**config.mk**
```make
export PLATFORM = asap7
export DESIGN_NAME = lc_mem_arbiter
export DESIGN_NICKNAME = d
export VERILOG_FILES = /design/src/rtl/lc_mem_arbiter_pkg.sv /design/src/rtl/lc_mem_rr_pick.sv /design/src/rtl/lc_mem_arbiter.sv
export SDC_FILE = /design/constraint.sdc
export NUM_CORES = 1
export LEC_CHECK = 0
export ABC_AREA = 1
export ABC_CLOCK_PERIOD_IN_PS = 662
export BUFFER_PORTS_ARGS = -buffer_cell BUFx2_ASAP7_75t_R
export CAP_MARGIN = 15
export CORE_AREA = 3 3 14.4 17.4
export CORNER = TC
export DETAILED_ROUTE_END_ITERATION = 7
export DIE_AREA = 0 0 17.4 20.4
export PLACE_DENSITY = 0.88
export RECOVER_POWER = 100
export SETUP_SLACK_MARGIN = 10.0
export SLEW_MARGIN = 20
export SYNTH_ARGS = -nofsm -noshare
export SYNTH_HDL_FRONTEND = slang
export SYNTH_SLANG_ARGS = --single-unit
```
**constraint.sdc**
```tcl
# times in ps, capacitances in fF
create_clock -name CLK -period 662 [get_ports CLK]
set_clock_uncertainty 15 [all_clocks]
set_input_delay 132.4 -clock CLK [delete_from_list [all_inputs] [get_ports CLK]]
set_output_delay 132.4 -clock CLK [all_outputs]
set_load 1 [all_outputs]
```
**src/rtl/lc_mem_arbiter_pkg.sv**
```systemverilog
// Shared definitions for the layer-controller memory arbiter: state encoding,
// default memory widths and the default acknowledge timeout.
package lc_mem_arbiter_pkg;

  localparam int unsigned LcMemAddrWidth    = 30;
  localparam int unsigned LcMemDataWidth    = 32;
  localparam int unsigned LcMemTimeout      = 255;
  localparam int unsigned LcMemTimeoutWidth = 8;

  typedef enum logic [1:0] {
    StIdle    = 2'd0,
    StIssue   = 2'd1,
    StRelease = 2'd2
  } arb_state_e;

endpackage

```
**src/rtl/lc_mem_rr_pick.sv**
```systemverilog
// Combinational two-way round-robin picker: a lone requester wins outright,
// a tie goes to the port that was not granted last.
module lc_mem_rr_pick (
  input  logic [1:0] req,
  input  logic       last,
  output logic       valid,
  output logic       winner
);

  always_comb begin
    valid  = |req;
    winner = (req == 2'b11) ? ~last : req[1];
  end

endmodule

```
**src/rtl/lc_mem_arbiter.sv**
```systemverilog
// Shares one layer-controller memory port between the MBus layer controller
// (port 0) and a local master (port 1) using 4-phase REQ/ACK handshakes.
module lc_mem_arbiter
  import lc_mem_arbiter_pkg::*;
#(
  parameter int unsigned ADDR_W  = LcMemAddrWidth,
  parameter int unsigned DATA_W  = LcMemDataWidth,
  parameter int unsigned TIMEOUT = LcMemTimeout,
  parameter int unsigned TO_W    = LcMemTimeoutWidth
) (
  input  logic              CLK,
  input  logic              MEM_ACK_RSTn,
  input  logic              P0_REQ,
  input  logic              P0_WRITE,
  input  logic [ADDR_W-1:0] P0_ADDR,
  input  logic [DATA_W-1:0] P0_WDATA,
  output logic              P0_ACK,
  output logic              P0_ERR,
  input  logic              P1_REQ,
  input  logic              P1_WRITE,
  input  logic [ADDR_W-1:0] P1_ADDR,
  input  logic [DATA_W-1:0] P1_WDATA,
  output logic              P1_ACK,
  output logic              P1_ERR,
  output logic [DATA_W-1:0] RD_DATA,
  output logic              MEM_REQ_OUT,
  output logic              MEM_WRITE,
  output logic [ADDR_W-1:0] MEM_AOUT,
  output logic [DATA_W-1:0] MEM_DOUT,
  input  logic              MEM_ACK_IN,
  input  logic [DATA_W-1:0] MEM_DIN,
  output logic              GRANT,
  output logic              BUSY
);

  localparam bit              TimeoutEn   = (TIMEOUT != 0);
  localparam logic [TO_W-1:0] TimeoutLast = TO_W'(TIMEOUT - 1);

  arb_state_e        state_q, state_d;
  logic              last_grant_q, last_grant_d;
  logic [TO_W-1:0]   cnt_q, cnt_d;
  logic              mem_req_q, mem_req_d;
  logic              mem_write_q, mem_write_d;
  logic [ADDR_W-1:0] mem_aout_q, mem_aout_d;
  logic [DATA_W-1:0] mem_dout_q, mem_dout_d;
  logic [DATA_W-1:0] rd_data_q, rd_data_d;
  logic [1:0]        ack_q, ack_d;
  logic [1:0]        err_q, err_d;
  logic              grant_q, grant_d;
  logic              busy_q, busy_d;

  logic [1:0] req;
  logic       pick_valid;
  logic       pick_winner;

  assign req = {P1_REQ, P0_REQ};

  lc_mem_rr_pick u_pick (
    .req    (req),
    .last   (last_grant_q),
    .valid  (pick_valid),
    .winner (pick_winner)
  );

  always_comb begin
    state_d      = state_q;
    last_grant_d = last_grant_q;
    cnt_d        = cnt_q;
    mem_req_d    = mem_req_q;
    mem_write_d  = mem_write_q;
    mem_aout_d   = mem_aout_q;
    mem_dout_d   = mem_dout_q;
    rd_data_d    = rd_data_q;
    ack_d        = ack_q;
    err_d        = err_q;
    grant_d      = grant_q;

    case (state_q)
      StIdle: begin
        if (pick_valid) begin
          grant_d     = pick_winner;
          mem_write_d = pick_winner ? P1_WRITE : P0_WRITE;
          mem_aout_d  = pick_winner ? P1_ADDR : P0_ADDR;
          mem_dout_d  = pick_winner ? P1_WDATA : P0_WDATA;
          mem_req_d   = 1'b1;
          cnt_d       = '0;
          state_d     = StIssue;
        end
      end
      StIssue: begin
        if (MEM_ACK_IN) begin
          mem_req_d = 1'b0;
          if (!mem_write_q) begin
            rd_data_d = MEM_DIN;
          end
          ack_d[grant_q] = 1'b1;
          state_d        = StRelease;
        end else if (TimeoutEn && (cnt_q == TimeoutLast)) begin
          mem_req_d      = 1'b0;
          ack_d[grant_q] = 1'b1;
          err_d[grant_q] = 1'b1;
          state_d        = StRelease;
        end else begin
          cnt_d = cnt_q + TO_W'(1);
        end
      end
      StRelease: begin
        // A late memory acknowledge after a timeout must also drain here.
        if (!req[grant_q] && !MEM_ACK_IN) begin
          ack_d        = '0;
          err_d        = '0;
          last_grant_d = grant_q;
          state_d      = StIdle;
        end
      end
      default: state_d = StIdle;
    endcase

    busy_d = (state_d != StIdle);
  end

  always_ff @(posedge CLK or negedge MEM_ACK_RSTn) begin
    if (!MEM_ACK_RSTn) begin
      state_q      <= StIdle;
      last_grant_q <= 1'b1;
      cnt_q        <= '0;
      mem_req_q    <= 1'b0;
      mem_write_q  <= 1'b0;
      mem_aout_q   <= '0;
      mem_dout_q   <= '0;
      rd_data_q    <= '0;
      ack_q        <= '0;
      err_q        <= '0;
      grant_q      <= 1'b0;
      busy_q       <= 1'b0;
    end else begin
      state_q      <= state_d;
      last_grant_q <= last_grant_d;
      cnt_q        <= cnt_d;
      mem_req_q    <= mem_req_d;
      mem_write_q  <= mem_write_d;
      mem_aout_q   <= mem_aout_d;
      mem_dout_q   <= mem_dout_d;
      rd_data_q    <= rd_data_d;
      ack_q        <= ack_d;
      err_q        <= err_d;
      grant_q      <= grant_d;
      busy_q       <= busy_d;
    end
  end

  assign P0_ACK      = ack_q[0];
  assign P1_ACK      = ack_q[1];
  assign P0_ERR      = err_q[0];
  assign P1_ERR      = err_q[1];
  assign RD_DATA     = rd_data_q;
  assign MEM_REQ_OUT = mem_req_q;
  assign MEM_WRITE   = mem_write_q;
  assign MEM_AOUT    = mem_aout_q;
  assign MEM_DOUT    = mem_dout_q;
  assign GRANT       = grant_q;
  assign BUSY        = busy_q;

endmodule

```
Word level (Yosys, flattened, before mapping)
Cells that the tools add are included.
- output and inout port bits: 102
- input port bits: 163
- logic and storage cells: 73
- flip-flop bits (word level): 113
- $lt $le $gt $ge: 2
- eq/ne operators: 10
- muxes and demuxes: 28
- reduce and logical (&&, ||, !) cells: 16
- $add $sub $neg: 1
- bitwise operators: 4
- operators by type and width (kind ; count):
    2-to-1 mux 32 bit ; 1
    2-to-1 mux 30 bit ; 1
    2-to-1 mux 8 bit ; 3
    2-to-1 mux 2 bit ; 9
    case mux 8 bit (2 select lines) ; 1
    inequality test 2 bit, second input constant ; 5
    AND reduction 3 bit ; 3
    adder 8 x 1 -> 8 bit, second input constant ; 1
    == test 8 bit, second input constant ; 1
    2-to-1 mux 1 bit ; 8
    case mux 2 bit (2 select lines) ; 2
    AND reduction 4 bit ; 2
    case mux 2 bit (3 select lines) ; 1
    nonzero test 2 bit ; 3
    == test 2 bit, second input constant ; 2
    OR 2 bit ; 2
    AND reduction 2 bit ; 2
    inequality test 3 bit, second input constant ; 1
    == test 2 x 1 -> 1 bit, second input constant ; 1
    logical AND 1 bit ; 2
    logical NOT 1 bit ; 2
    logical NOT 2 bit ; 1
    less-than comparator 1 x 2 -> 1 bit, second input constant ; 1
    inverter 1 bit ; 2
    other kinds (4) ; 4

Logic depth before layout (Yosys ltp)
Gate-level depths: netlist (run 1).
- word-level depth: 8
- gate-level depth with buffers: 9
- depth with buffers taken out: 9

By module
A second synthesis (run 1) with hierarchy kept.
- cells, all modules: 744
- area, all modules: 92.787 sq um
- by module, submodules not included (module ; cells an instance ; instances ; area each (sq um)):
    lc_mem_arbiter ; 741 ; 1 ; 92.525
    lc_mem_rr_pick ; 3 ; 1 ; 0.262

Least setup slack after synthesis (run 1)
No wires, ideal clock.
- kind: input to register
- from: in P1_REQ
- to: reg cnt_q[6]
- arrival time: 281.2 ps
- data required time: 618.9 ps
- cell stages on the path: 7
- path buffers: 3
- setup slack: 337.7 ps
- cells stage by stage: INVx1 -> AO21x1 -> BUFx3 -> BUFx4f -> BUFx3 -> OAI21x1 -> OAI21x1
- longest elaborated chain between the ends: 3
- ends and longest elaborated chain (element ; line ; text):
    from (decl) ; lc_mem_arbiter.sv:19 ; input logic P1_REQ,
    OR reduction 2 bit ; lc_mem_rr_pick.sv:11 ; valid = |req;
    inequality test 2 bit (no source line) ; - ;
    AND reduction 4 bit (no source line) ; - ;
    to (signal assigned) ; lc_mem_arbiter.sv:139 ; cnt_q <= cnt_d;
    to (decl) ; lc_mem_arbiter.sv:41 ; logic [TO_W-1:0] cnt_q, cnt_d;
Every way passes these cells.
A chain may end at the register's enable or synchronous reset.

Final worst setup path (run 1)
- from: in P1_REQ
- to: reg mem_dout_q[8] (netlist: MEM_DOUT[8])
- longest elaborated chain between the ends: 3
- elaborated cells between the ends (all ways): 5
- classes of those cells: eq/ne: 1; mux: 2; reduce/logical: 2
- ends and longest elaborated chain (element ; line ; text):
    == test 2 bit ; lc_mem_rr_pick.sv:12 ; winner = (req == 2'b11) ? ~last : req[1];
    2-to-1 mux 1 bit ; lc_mem_rr_pick.sv:12 ;
    2-to-1 mux 32 bit ; lc_mem_arbiter.sv:84 ; mem_dout_d = pick_winner ? P1_WDATA : P0_WDATA;
    to (signal assigned) ; lc_mem_arbiter.sv:143 ; mem_dout_q <= mem_dout_d;
    to (decl) ; lc_mem_arbiter.sv:45 ; logic [DATA_W-1:0] mem_dout_q, mem_dout_d;
Parallel ways exist; a longest one is shown, timed or not.

==> results.cfg, run 1 <==
[floorplanning]
core-area_um2 = 159
floorplan.die.height_um = 20.4
initial_core_utilization_pct = 54.9
floorplan.io_pins = 265
placement_rows = 52
floorplan.die_area_um2 = 355
die-width_um = 17.4

[worst_setup_path]
critPathArrivalTime_ps = 538
worstSetupStartpointType = primary input
worstSetupEndpointType = register
regToRegSetupSlack_ps = 177
worst-endpoint-required_ps = 700
endpoint = MEM_DOUT[8]$_DFFE_PN0P_
critical_path_class = primary input to register
timing.critical_path.from = P1_REQ
timing.critical_path.fanout_max = 34
timing.rr.end = MEM_DOUT[8]$_DFFE_PN0P_
r2r-start = last_grant_q$_DFFE_PN1P_
worst-r2r-cell-count = 6

[detailed_routing]
drt-total-wl_um = 2580
drt_first_iter_violations = 171
post-route-drc-count = 0
vias = 6783
first_pass_iters = 3
route.antenna.remaining_nets = 0
wl_per_instance_um = 2.38
via_per_inst = 6.25

[power]
switching_share_pct = 37.7
power_leakage_nw = 75.9
power.combinational.fraction_pct = 44.3
report.power.total_w = 0.00119
power.internal_w = 0.000740
power-per-cell-area_nw_per_um2 = 10100
netSwitchingPower_w = 0.000448
maximum_vdd_ir_drop_uv = 2960
pwr-share-seq_pct = 35.8
p_clk_share_pct = 19.9

[sta]
rsz0062_at_grt = false
total_of_endpoints_with_negative_setup_slack_in_the_final_report = 0
tightest_slew_ps = 371
max_slew_margin_pct = -16.1
timing.final.crit_share_pct = 75.5
hold_viol_final = 0
max_slew_violation_total_from_the_final_report = 35
finalSetupTns_ps = 0
finalWorstPathRequiredPeriod_ps = 500
max_freq_mhz = 2000

[cts]
htree_num_levels = 4
post_cts_resize_count = 0
cts_hold_buf = 0
clk_root_buffer_cell = BUFx4_ASAP7_75t_R
cts_tree = built
clockBufferDepth = 2
clk-insertion-delay-late_ps = 83
worst_setup_hold_path_clk_slew_ps = 14
numClockSinks = 113
cts_setup_buffers = 0
cts_made_buffers = 17

[hold_path]
min_path_type = register to register
hold_start = MEM_DOUT[29]$_DFFE_PN0P_

[global_route]
grt_usage_pct = 8.56
globalRouteOverflowTotal = 0
global_route_wire_length_before_repair_um = 3690
first_global_vias = 6192
pin_count_of_the_biggest_net_entering_global_routing = 84

[finish]
num_antenna_cells = 0
area_overhead_of_the_layout_relative_to_synthesis_pct = 34.8
final_layout_size_suffix_gt1_share_pct = 32.9
final_cell_count_no_fill = 1085
layout_net_count = 1133
post-route-util_pct = 74.0
finalInstanceArea_um2 = 118
fillers = 816

[logic_synthesis]
synth_cells = 602
synth_area_um2 = 87.4
ys.warnings.count = 1
synth.ff_latch_count = 113
yosysUniqueCellTypes = 27
yosysSeqAreaShare_pct = 49.0
syn_avg_cell_area_um2 = 0.145

[placement]
half_perimeter_wire_length_of_the_detailed_placement_result_um = 2050
gp_congestion = 0.553
place.detailed.instances = 1052
io_buffers = 264
place_area_um2 = 112

[status]
failing_checks = slew limit
status = finished with violations

[job]
max-cap-violations = 0
==> per-layer routing <==
metal / GRT usage, % / up-vias / wire, um
M1: - / 2540 / -
M7: 0 / - / 0
M6: 0 / 0 / 0
M3: 13.7 / 552 / 1020
M2: 16.8 / 3548 / 810
M5: 5.42 / 2 / 268
M4: 7.12 / 141 / 479
==> power groups by stage <==
stage	logic (W)	clock network, W	registers, W
after global routing	0.000557	0.000245	0.000431
after floorplan	0.000365	0	0.000417
after global placement	0.000518	0	0.000428
final	0.000527	0.000236	0.000425
after CTS	0.000527	0.000238	0.000425
after detailed placement	0.000525	0	0.000428
==> how the worst min path moves through the flow <==
stage          depth (start not counted)                  endpoint
2_1_floorplan                          1   MEM_REQ_OUT$_DFFE_PN0P_
3_3_place_gp                           1  MEM_DOUT[10]$_DFFE_PN0P_
3_5_place_dp                           1   MEM_DOUT[0]$_DFFE_PN0P_
4_1_cts                                1   MEM_REQ_OUT$_DFFE_PN0P_
5_1_grt                                1   MEM_REQ_OUT$_DFFE_PN0P_
6_report                               1  MEM_DOUT[29]$_DFFE_PN0P_
==> layout make-up <==
type / count / area, um^2 / share of cell area [%]
Clock buffer: 24 / 4.71 / 4.00
Clock inverter: 6 / 0.510 / 0.433
Inverter: 123 / 5.48 / 4.65
Multi-Input combinational cell: 329 / 35.9 / 30.4
Sequential cell: 113 / 42.8 / 36.4
Tap cell: 104 / 3.03 / 2.57
Tie cell: 113 / 4.94 / 4.20
Timing Repair Buffer: 273 / 20.4 / 17.3
==> kinds of logic (layout without fill, tap and decap cells) <==
| group | count (synthesis) | count (layout) | synth area share [%] |
|---|---|---|---|
| AOI/OAI and AO/OA | 189 | 189 | 26.0 |
| buffers and inverters | 159 | 426 | 9.71 |
| and+or+nand+nor | 139 | 139 | 15.0 |
| DFF | 113 | 113 | 49.0 |
| other | 1 | 113 | 0.0501 |
| xor gates and xnor gates | 1 | 1 | 0.184 |
==> synthesized netlist by cell type, drive strengths merged <==
cell type,n,area share [%]
AND2,3,0.30
AND3,2,0.33
AO21,37,3.7
AOI21,69,9.2
AOI22,64,11
BUF,36,3.4
DFFASRHQN,113,49
INV,123,6.3
NAND2,83,8.6
NAND3,4,0.73
NOR2,43,4.6
NOR3,1,0.18
OA21,5,0.58
OAI21,14,1.9
OR2,1,0.10
OR3,2,0.20
TIEHI,1,0.050
XOR2,1,0.18
==> through the flow <==
step	setup slack, ps	hold WS [ps]
detailed placement	262	42.9
finish	162	43.2
global placement	268	42.8
global route	148	44.0
CTS	279	43.0
floorplan	338	40.1
==> placed cells by master (no fill, tap or decap), drive strengths merged <==
master | netlist | final
BUF | 36 | 297
INV | 123 | 129
DFFASRHQN | 113 | 113
TIEHI | 1 | 113
NAND2 | 83 | 83
AOI21 | 69 | 69
AOI22 | 64 | 64
NOR2 | 43 | 43
AO21 | 37 | 37
OAI21 | 14 | 14
OA21 | 5 | 5
NAND3 | 4 | 4
AND2 | 3 | 3
OR3 | 2 | 2
AND3 | 2 | 2
OR2 | 1 | 1
XOR2 | 1 | 1
NOR3 | 1 | 1
==> critical path, stage by stage <==
cell and delay [ps]:
BUFx2_ASAP7_75t_R 14, INVx1_ASAP7_75t_R 12, AO21x2_ASAP7_75t_R 30, INVx1_ASAP7_75t_R 154
BUFx2_ASAP7_75t_R 122, NAND2x1_ASAP7_75t_R 25, AOI22x1_ASAP7_75t_R 21
==> flip-flops by register name (all words and copies together), names as in the netlist, 2 cells and up <==
| signal | flops |
|---|---|
| cnt_q | 8 |
| state_q | 2 |
| err_q | 2 |
| MEM_AOUT | 30 |
| RD_DATA | 32 |
| MEM_DOUT | 32 |
| ack_q | 2 |
(Power assumes the default switching activity.)
==> run 2: changes to the inputs <==
ABC_AREA = 0   (was 1)
ABC_CLOCK_PERIOD_IN_PS = 510   (was 662)
CORE_AREA = 3 3 15.1 18.3   (was 3 3 14.4 17.4)
DIE_AREA = 0 0 18.1 21.3   (was 0 0 17.4 20.4)
PLACE_DENSITY = 0.82   (was 0.88)
clock period = 510 ps   (was 662 ps; I/O delays follow)
==> run 2 against run 1 <==
Against the previous run:
- the run now ends clean
- wire length up 5.0%
- sequential share of layout area fell by 1.2 points
- worst hold slack lost 18 ps
- setup slack got worse by 46 ps
- final cell count decreased by 2.0%
- register-to-register slack got worse by 54 ps
- global-route usage shrank 0.29 points
- non-clock buffer count grew 2
- sequential cell count unchanged
- utilization is 5.9 points lower
- synthesized area grew 5.0%
- critical path type unchanged
- critical endpoint is now MEM_AOUT[8]$_DFFE_PN0P_
==> results.cfg, run 2 <==
[finish]
num_antenna_cells = 0
layout_net_count = 1103
mostFrequentLayoutCell = BUFx2_ASAP7_75t_R
final_layout_size_suffix_gt1_share_pct = 53.6
area_overhead_of_the_layout_relative_to_synthesis_pct = 32.7
layout_common_cells = 272 x BUFx2_ASAP7_75t_R, 113 x DFFASRHQNx1_ASAP7_75t_R, 113 x TIEHIx1_ASAP7_75t_R

[hold_path]
timing.hold.worst_endpoint = RD_DATA[10]$_DFFE_PN0P_
worstHoldPathCells = 2
min_path_type = primary input to register
hold_start = MEM_DIN[10]

[floorplanning]
floorplan.die.height_um = 21.3
floorplan.die_area_um2 = 386
placement_rows = 55
die-width_um = 18.1
initial_core_utilization_pct = 51.3
core-area_um2 = 179
floorplan.io_pins = 265

[detailed_routing]
drt_first_iter_violations = 191
vias = 6985
via_per_inst = 6.57
wl_per_instance_um = 2.55
post-route-drc-count = 0
drt-total-wl_um = 2710
first_pass_iters = 4
route.antenna.remaining_nets = 0

[worst_setup_path]
regToRegSetupSlack_ps = 123
timing.rr.end = RD_DATA[3]$_DFFE_PN0P_
largest_stage_delay_on_the_critical_path_ps = 88
worst-endpoint-required_ps = 551
r2r-start = state_q[0]$_DFF_PN0_
critical_path_class = primary input to register
worst-r2r-cell-count = 5
crit_path_cell_trace = BUFx2 -> BUFx2 -> OAI21x1 -> BUFx2 -> AO211x2 -> OA21x2
critPathArrivalTime_ps = 435
crit_path_frequent_cell = BUFx2_ASAP7_75t_R
critPathTopFamily = buffers and inverters
critPathSlowestCell = BUFx2_ASAP7_75t_R
timing.critical_path.fanout_max = 39
buffer_and_inverter_count_on_the_worst_path = 3
worstSetupStartpointType = primary input
worstSetupEndpointType = register

[placement]
worst_setup_slack_after_placement_ps = 97.4
io_buffers = 264
half_perimeter_wire_length_of_the_detailed_placement_result_um = 2140
gp_congestion = 0.572

[cts]
clk-insertion-delay-late_ps = 82
post_cts_resize_count = 0
cts_made_buffers = 17
clk_root_buffer_cell = BUFx4_ASAP7_75t_R
cts_setup_buffers = 0
clockBufferDepth = 2
numClockSinks = 113
worst_setup_hold_path_clk_slew_ps = 14
htree_num_levels = 4
cts_tree = built
cts_hold_buf = 0

[logic_synthesis]
synth_top_cell_by_area = DFFASRHQNx1_ASAP7_75t_R
synth_top_area_share_pct = 46.7
synth.top_cells.by_area = DFFASRHQNx1_ASAP7_75t_R 47%, AO211x2_ASAP7_75t_R 16%, OA211x2_ASAP7_75t_R 8.1%, OA21x2_ASAP7_75t_R 7.3%, INVx1_ASAP7_75t_R 5.3%
asyncSetResetFlopFracSynth_pct = 100
yosysUniqueCellTypes = 29
synth_area_um2 = 91.7
ys.warnings.count = 1
syn_avg_cell_area_um2 = 0.157
synth.ff_latch_count = 113
yosys.cell_count.top_type = DFFASRHQNx1_ASAP7_75t_R
synth_cells = 583
synth-main-ff-cell = DFFASRHQNx1_ASAP7_75t_R
synthTopCellsByCount = 113 x DFFASRHQNx1_ASAP7_75t_R, 111 x INVx1_ASAP7_75t_R, 66 x OA21x2_ASAP7_75t_R
yosysSeqAreaShare_pct = 46.7

[power]
p_clk_share_pct = 20.1
power.internal_w = 0.00100
pwr-share-seq_pct = 33.5
power.combinational.fraction_pct = 46.4
netSwitchingPower_w = 0.000533
switching_share_pct = 34.8
power_leakage_nw = 81.3
maximum_vdd_ir_drop_uv = 4200
power-per-cell-area_nw_per_um2 = 12600

[sta]
max_slew_margin_pct = 3.60
rsz0062_at_grt = false
finalWorstPathRequiredPeriod_ps = 394
tightest_slew_ps = 308
max_slew_violation_total_from_the_final_report = 0
total_of_endpoints_with_negative_setup_slack_in_the_final_report = 0
timing.final.crit_share_pct = 77.2
finalSetupTns_ps = 0
post-route-worst-setup-slack_ps = 116
hold_viol_final = 0
max_freq_mhz = 2540
holdWs_ps = 25.5

[global_route]
globalRouteOverflowTotal = 0
pin_count_of_the_biggest_net_entering_global_routing = 65
grt_usage_pct = 8.27
global_route_wire_length_before_repair_um = 3930
first_global_vias = 6604

[status]
status = finished, final reports clean

[job]
max-cap-violations = 0
-- run 2: cell count changes after synthesis, moves of 5 or more --
cell / change
AND3x1_ASAP7_75t_R: +5
AO211x2_ASAP7_75t_R: +63
AOI21x1_ASAP7_75t_R: -67
AOI22x1_ASAP7_75t_R: -64
BUFx3_ASAP7_75t_R: +13
INVx1_ASAP7_75t_R: -7
NAND2x1_ASAP7_75t_R: -76
OA211x2_ASAP7_75t_R: +64
OA21x2_ASAP7_75t_R: +61
OAI21x1_ASAP7_75t_R: -11
-- run 2: routing by layer --
| metal | wire, um | global-route usage (%) | part of all wire, % |
|---|---|---|---|
| M5 | 321 | 6.05 | 12 |
| M6 | 0 | 0 | 0 |
| M4 | 497 | 7.15 | 18 |
| M7 | 0 | 0 | 0 |
| M3 | 1100 | 14.1 | 41 |
| M2 | 793 | 14.2 | 29 |
-- run 2: cell type report --
cell class	instances	area [um^2]
tie	113	4.94
timing repair buffer	275	20.3
inverter	111	4.87
fill	920	57.1
clock buffer	21	4.18
sequential	113	42.8
tap	110	3.21
clock inverter	11	1.34
multi-input combinational	309	40.1
-- run 2: worst register-to-register path, stage by stage (launching register included) --
cell and delay (ps):
DFFASRHQNx1_ASAP7_75t_R 76, INVx1_ASAP7_75t_R 38, AND4x1_ASAP7_75t_R 36, BUFx2_ASAP7_75t_R 116
NOR2x1_ASAP7_75t_R 69, AO21x1_ASAP7_75t_R 29
-- run 2: cells by family after synthesis --
logic type,synth area share (%)
flip-flops,46.7
AO/OA/AOI/OAI,36.7
other,0.0477
XOR/XNOR,0.350
AND/OR/NAND/NOR,6.63
buffers and inverters,9.58
-- run 2: power by group through the flow --
stage / Combinational (W) / Clock [W] / Sequential, W
global route: 0.000756 / 0.000321 / 0.000520
CTS: 0.000725 / 0.000312 / 0.000514
global placement: 0.000713 / 0 / 0.000516
detailed placement: 0.000721 / 0 / 0.000519
finish: 0.000713 / 0.000308 / 0.000514
floorplan: 0.000516 / 0 / 0.000510
-- run 2: per-stage QoR --
stage	power (W)	cells	instance area, um^2	utilization (%)
after global routing	0.00160	1063	122	68.1
after floorplan	0.00103	695	96.6	-
final	0.00153	1063	122	68.1
after global placement	0.00123	1031	116	65.1
after CTS	0.00155	1063	122	68.2
after detailed placement	0.00124	1031	116	65.1
-- run 2: worst max path at each step --
| stage | slack (ps) | to | depth (start not counted) | from |
|---|---|---|---|---|
| 6_report | 116 | MEM_AOUT[8]$_DFFE_PN0P_ | 6 | P1_REQ |
| 5_1_grt | 110 | MEM_AOUT[12]$_DFFE_PN0P_ | 6 | P1_REQ |
| 4_1_cts | 165 | GRANT | 2 | GRANT$_DFFE_PN0P_ |
| 3_5_place_dp | 97 | MEM_DOUT[31]$_DFFE_PN0P_ | 6 | P1_REQ |
| 3_3_place_gp | 101 | MEM_DOUT[31]$_DFFE_PN0P_ | 6 | P1_REQ |
| 2_1_floorplan | 225 | MEM_AOUT[28]$_DFFE_PN0P_ | 5 | P1_REQ |
==> run 3: changes to the inputs <==
ABC_CLOCK_PERIOD_IN_PS = 340   (was 510)
CORE_AREA = 3 3 15.8 19.1   (was 3 3 15.1 18.3)
DIE_AREA = 0 0 18.8 22.1   (was 0 0 18.1 21.3)
PLACE_DENSITY = 0.78   (was 0.82)
clock period = 340 ps   (was 510 ps; I/O delays follow)
==> run 3 against run 2 <==
Against the previous run:
- global-route usage is 0.066 points lower
- non-clock buffer count rose by 39
- clock power up 45%
- via count rose by 1.9%
- final cell count is 4.2% higher
==> results.cfg, run 3 (synthesis gave the netlist of run 2 again) <==
[placement]
worst_setup_slack_after_placement_ps = 51.0
gp_congestion = 0.579
io_buffers = 264
half_perimeter_wire_length_of_the_detailed_placement_result_um = 2280
place_area_um2 = 117

[sta]
finalWorstPathRequiredPeriod_ps = 313
timing.final.crit_share_pct = 92.1
rsz0062_at_grt = false
max_freq_mhz = 3190
holdWs_ps = 8.80
tightest_slew_ps = 234
max_slew_margin_pct = 26.9
total_of_endpoints_with_negative_setup_slack_in_the_final_report = 0
post-route-worst-setup-slack_ps = 26.9
finalSetupTns_ps = 0
max_slew_violation_total_from_the_final_report = 0
hold_viol_final = 0

[global_route]
pin_count_of_the_biggest_net_entering_global_routing = 64
globalRouteOverflowTotal = 0
first_global_vias = 6894
global_route_wire_length_before_repair_um = 4150
grt_usage_pct = 8.20

[finish]
mostFrequentLayoutCell = BUFx2_ASAP7_75t_R
area_overhead_of_the_layout_relative_to_synthesis_pct = 36.3
layout_net_count = 1142
final_layout_size_suffix_gt1_share_pct = 55.4
layout_common_cells = 300 x BUFx2_ASAP7_75t_R, 113 x DFFASRHQNx1_ASAP7_75t_R, 113 x TIEHIx1_ASAP7_75t_R
finalInstanceArea_um2 = 125
num_antenna_cells = 0

[worst_setup_path]
worstSetupEndpointType = output pin
critPathArrivalTime_ps = 230
worst-endpoint-required_ps = 257
critical_path_class = register to output pin
worst-r2r-cell-count = 5
timing.critical_path.fanout_max = 5
worstSetupStartpointType = register

[floorplanning]
floorplan.io_pins = 265
core-area_um2 = 200
floorplan.die.height_um = 22.1
floorplan.die_area_um2 = 415
placement_rows = 58
die-width_um = 18.8
initial_core_utilization_pct = 46.0

[power]
power.combinational.fraction_pct = 47.1
p_clk_share_pct = 19.4
power_leakage_nw = 84.4
report.power.total_w = 0.00231
power.internal_w = 0.00149
power-per-cell-area_nw_per_um2 = 18400
netSwitchingPower_w = 0.000811
pwr-share-seq_pct = 33.5
switching_share_pct = 35.2
maximum_vdd_ir_drop_uv = 5180

[detailed_routing]
via_per_inst = 6.43
post-route-drc-count = 0
wl_per_instance_um = 2.59
route.antenna.remaining_nets = 0
drt_first_iter_violations = 146
first_pass_iters = 4
drt-total-wl_um = 2870
vias = 7119

[cts]
post_cts_resize_count = 0
cts_tree = built
worst_setup_hold_path_clk_slew_ps = 15
cts_made_buffers = 17
clk_root_buffer_cell = BUFx4_ASAP7_75t_R
clk-insertion-delay-late_ps = 82
clockBufferDepth = 2
htree_num_levels = 4
numClockSinks = 113

[hold_path]
min_path_type = primary input to register
worstHoldPathCells = 3

[job]
max-cap-violations = 0

[status]
status = finished, final reports clean
==> run 3: changes by cell type in the layout (fill, tap and decap cells not counted), sizes merged <==
cell     change
CKINVDC      +1
BUF         +38
==> run 3: stage by stage <==
stage | util (%) | cells
final | 62.7 | 1108
after global routing | 62.7 | 1108
after CTS | 62.8 | 1108
after detailed placement | 58.8 | 1043
after global placement | 58.8 | 1043
after floorplan | - | 695
==> run 3: cell type report <==
type	instances	area [um^2]
repair buffers	314	23.4
multi-input cells	309	40.1
flip-flops and latches	113	42.8
tie cells	113	4.94
clock inverters	12	1.59
inverters	111	4.87
fillers	1038	74.5
clock buffers	20	3.95
well taps	116	3.38
==> run 3: metal layers <==
metal | routed length (um) | GRT usage [%] | vias to the layer above | share of wire (%)
M1 | - | - | 2684 | -
M2 | 863 | 14.9 | 3749 | 30
M3 | 1180 | 14.3 | 536 | 41
M4 | 509 | 6.24 | 150 | 18
M5 | 319 | 5.71 | 0 | 11
M6 | 0 | 0 | 0 | 0
M7 | 0 | 0 | - | 0
==> run 3: worst max-delay path, stage by stage (launching register included) <==
cell                     delay, ps
DFFASRHQNx1_ASAP7_75t_R         79
INVx1_ASAP7_75t_R               39
BUFx2_ASAP7_75t_R               29
==> run 3: path summary, 6_finish.rpt <==
path / start / to / slack, ps
min in group asynchronous: MEM_ACK_RSTn / MEM_DOUT[4]$_DFFE_PN0P_ / 25
max: GRANT$_DFFE_PN0P_ / GRANT / 27
min reg2reg: ack_q[1]$_DFFE_PN0P_ / ack_q[1]$_DFFE_PN0P_ / 42
max in group asynchronous: MEM_ACK_RSTn / cnt_q[2]$_DFFE_PN0P_ / 135
max reg2reg: state_q[1]$_DFF_PN0_ / MEM_DOUT[5]$_DFFE_PN0P_ / 37
min: MEM_DIN[0] / RD_DATA[0]$_DFFE_PN0P_ / 9
==> run 3: timing repair <==
item	CTS	global route
setup buffers	0	0
endpoints found under the hold margin	62	0
hold buffers	33	0
==> run 3: power groups by stage <==
stage / logic (W) / clock network [W] / registers (W)
2_1_floorplan: 0.000775 / 0 / 0.000764
3_3_place_gp: 0.00108 / 0 / 0.000778
3_5_place_dp: 0.00109 / 0 / 0.000780
4_1_cts: 0.00110 / 0.000453 / 0.000773
5_1_grt: 0.00115 / 0.000466 / 0.000783
6_report: 0.00109 / 0.000447 / 0.000773
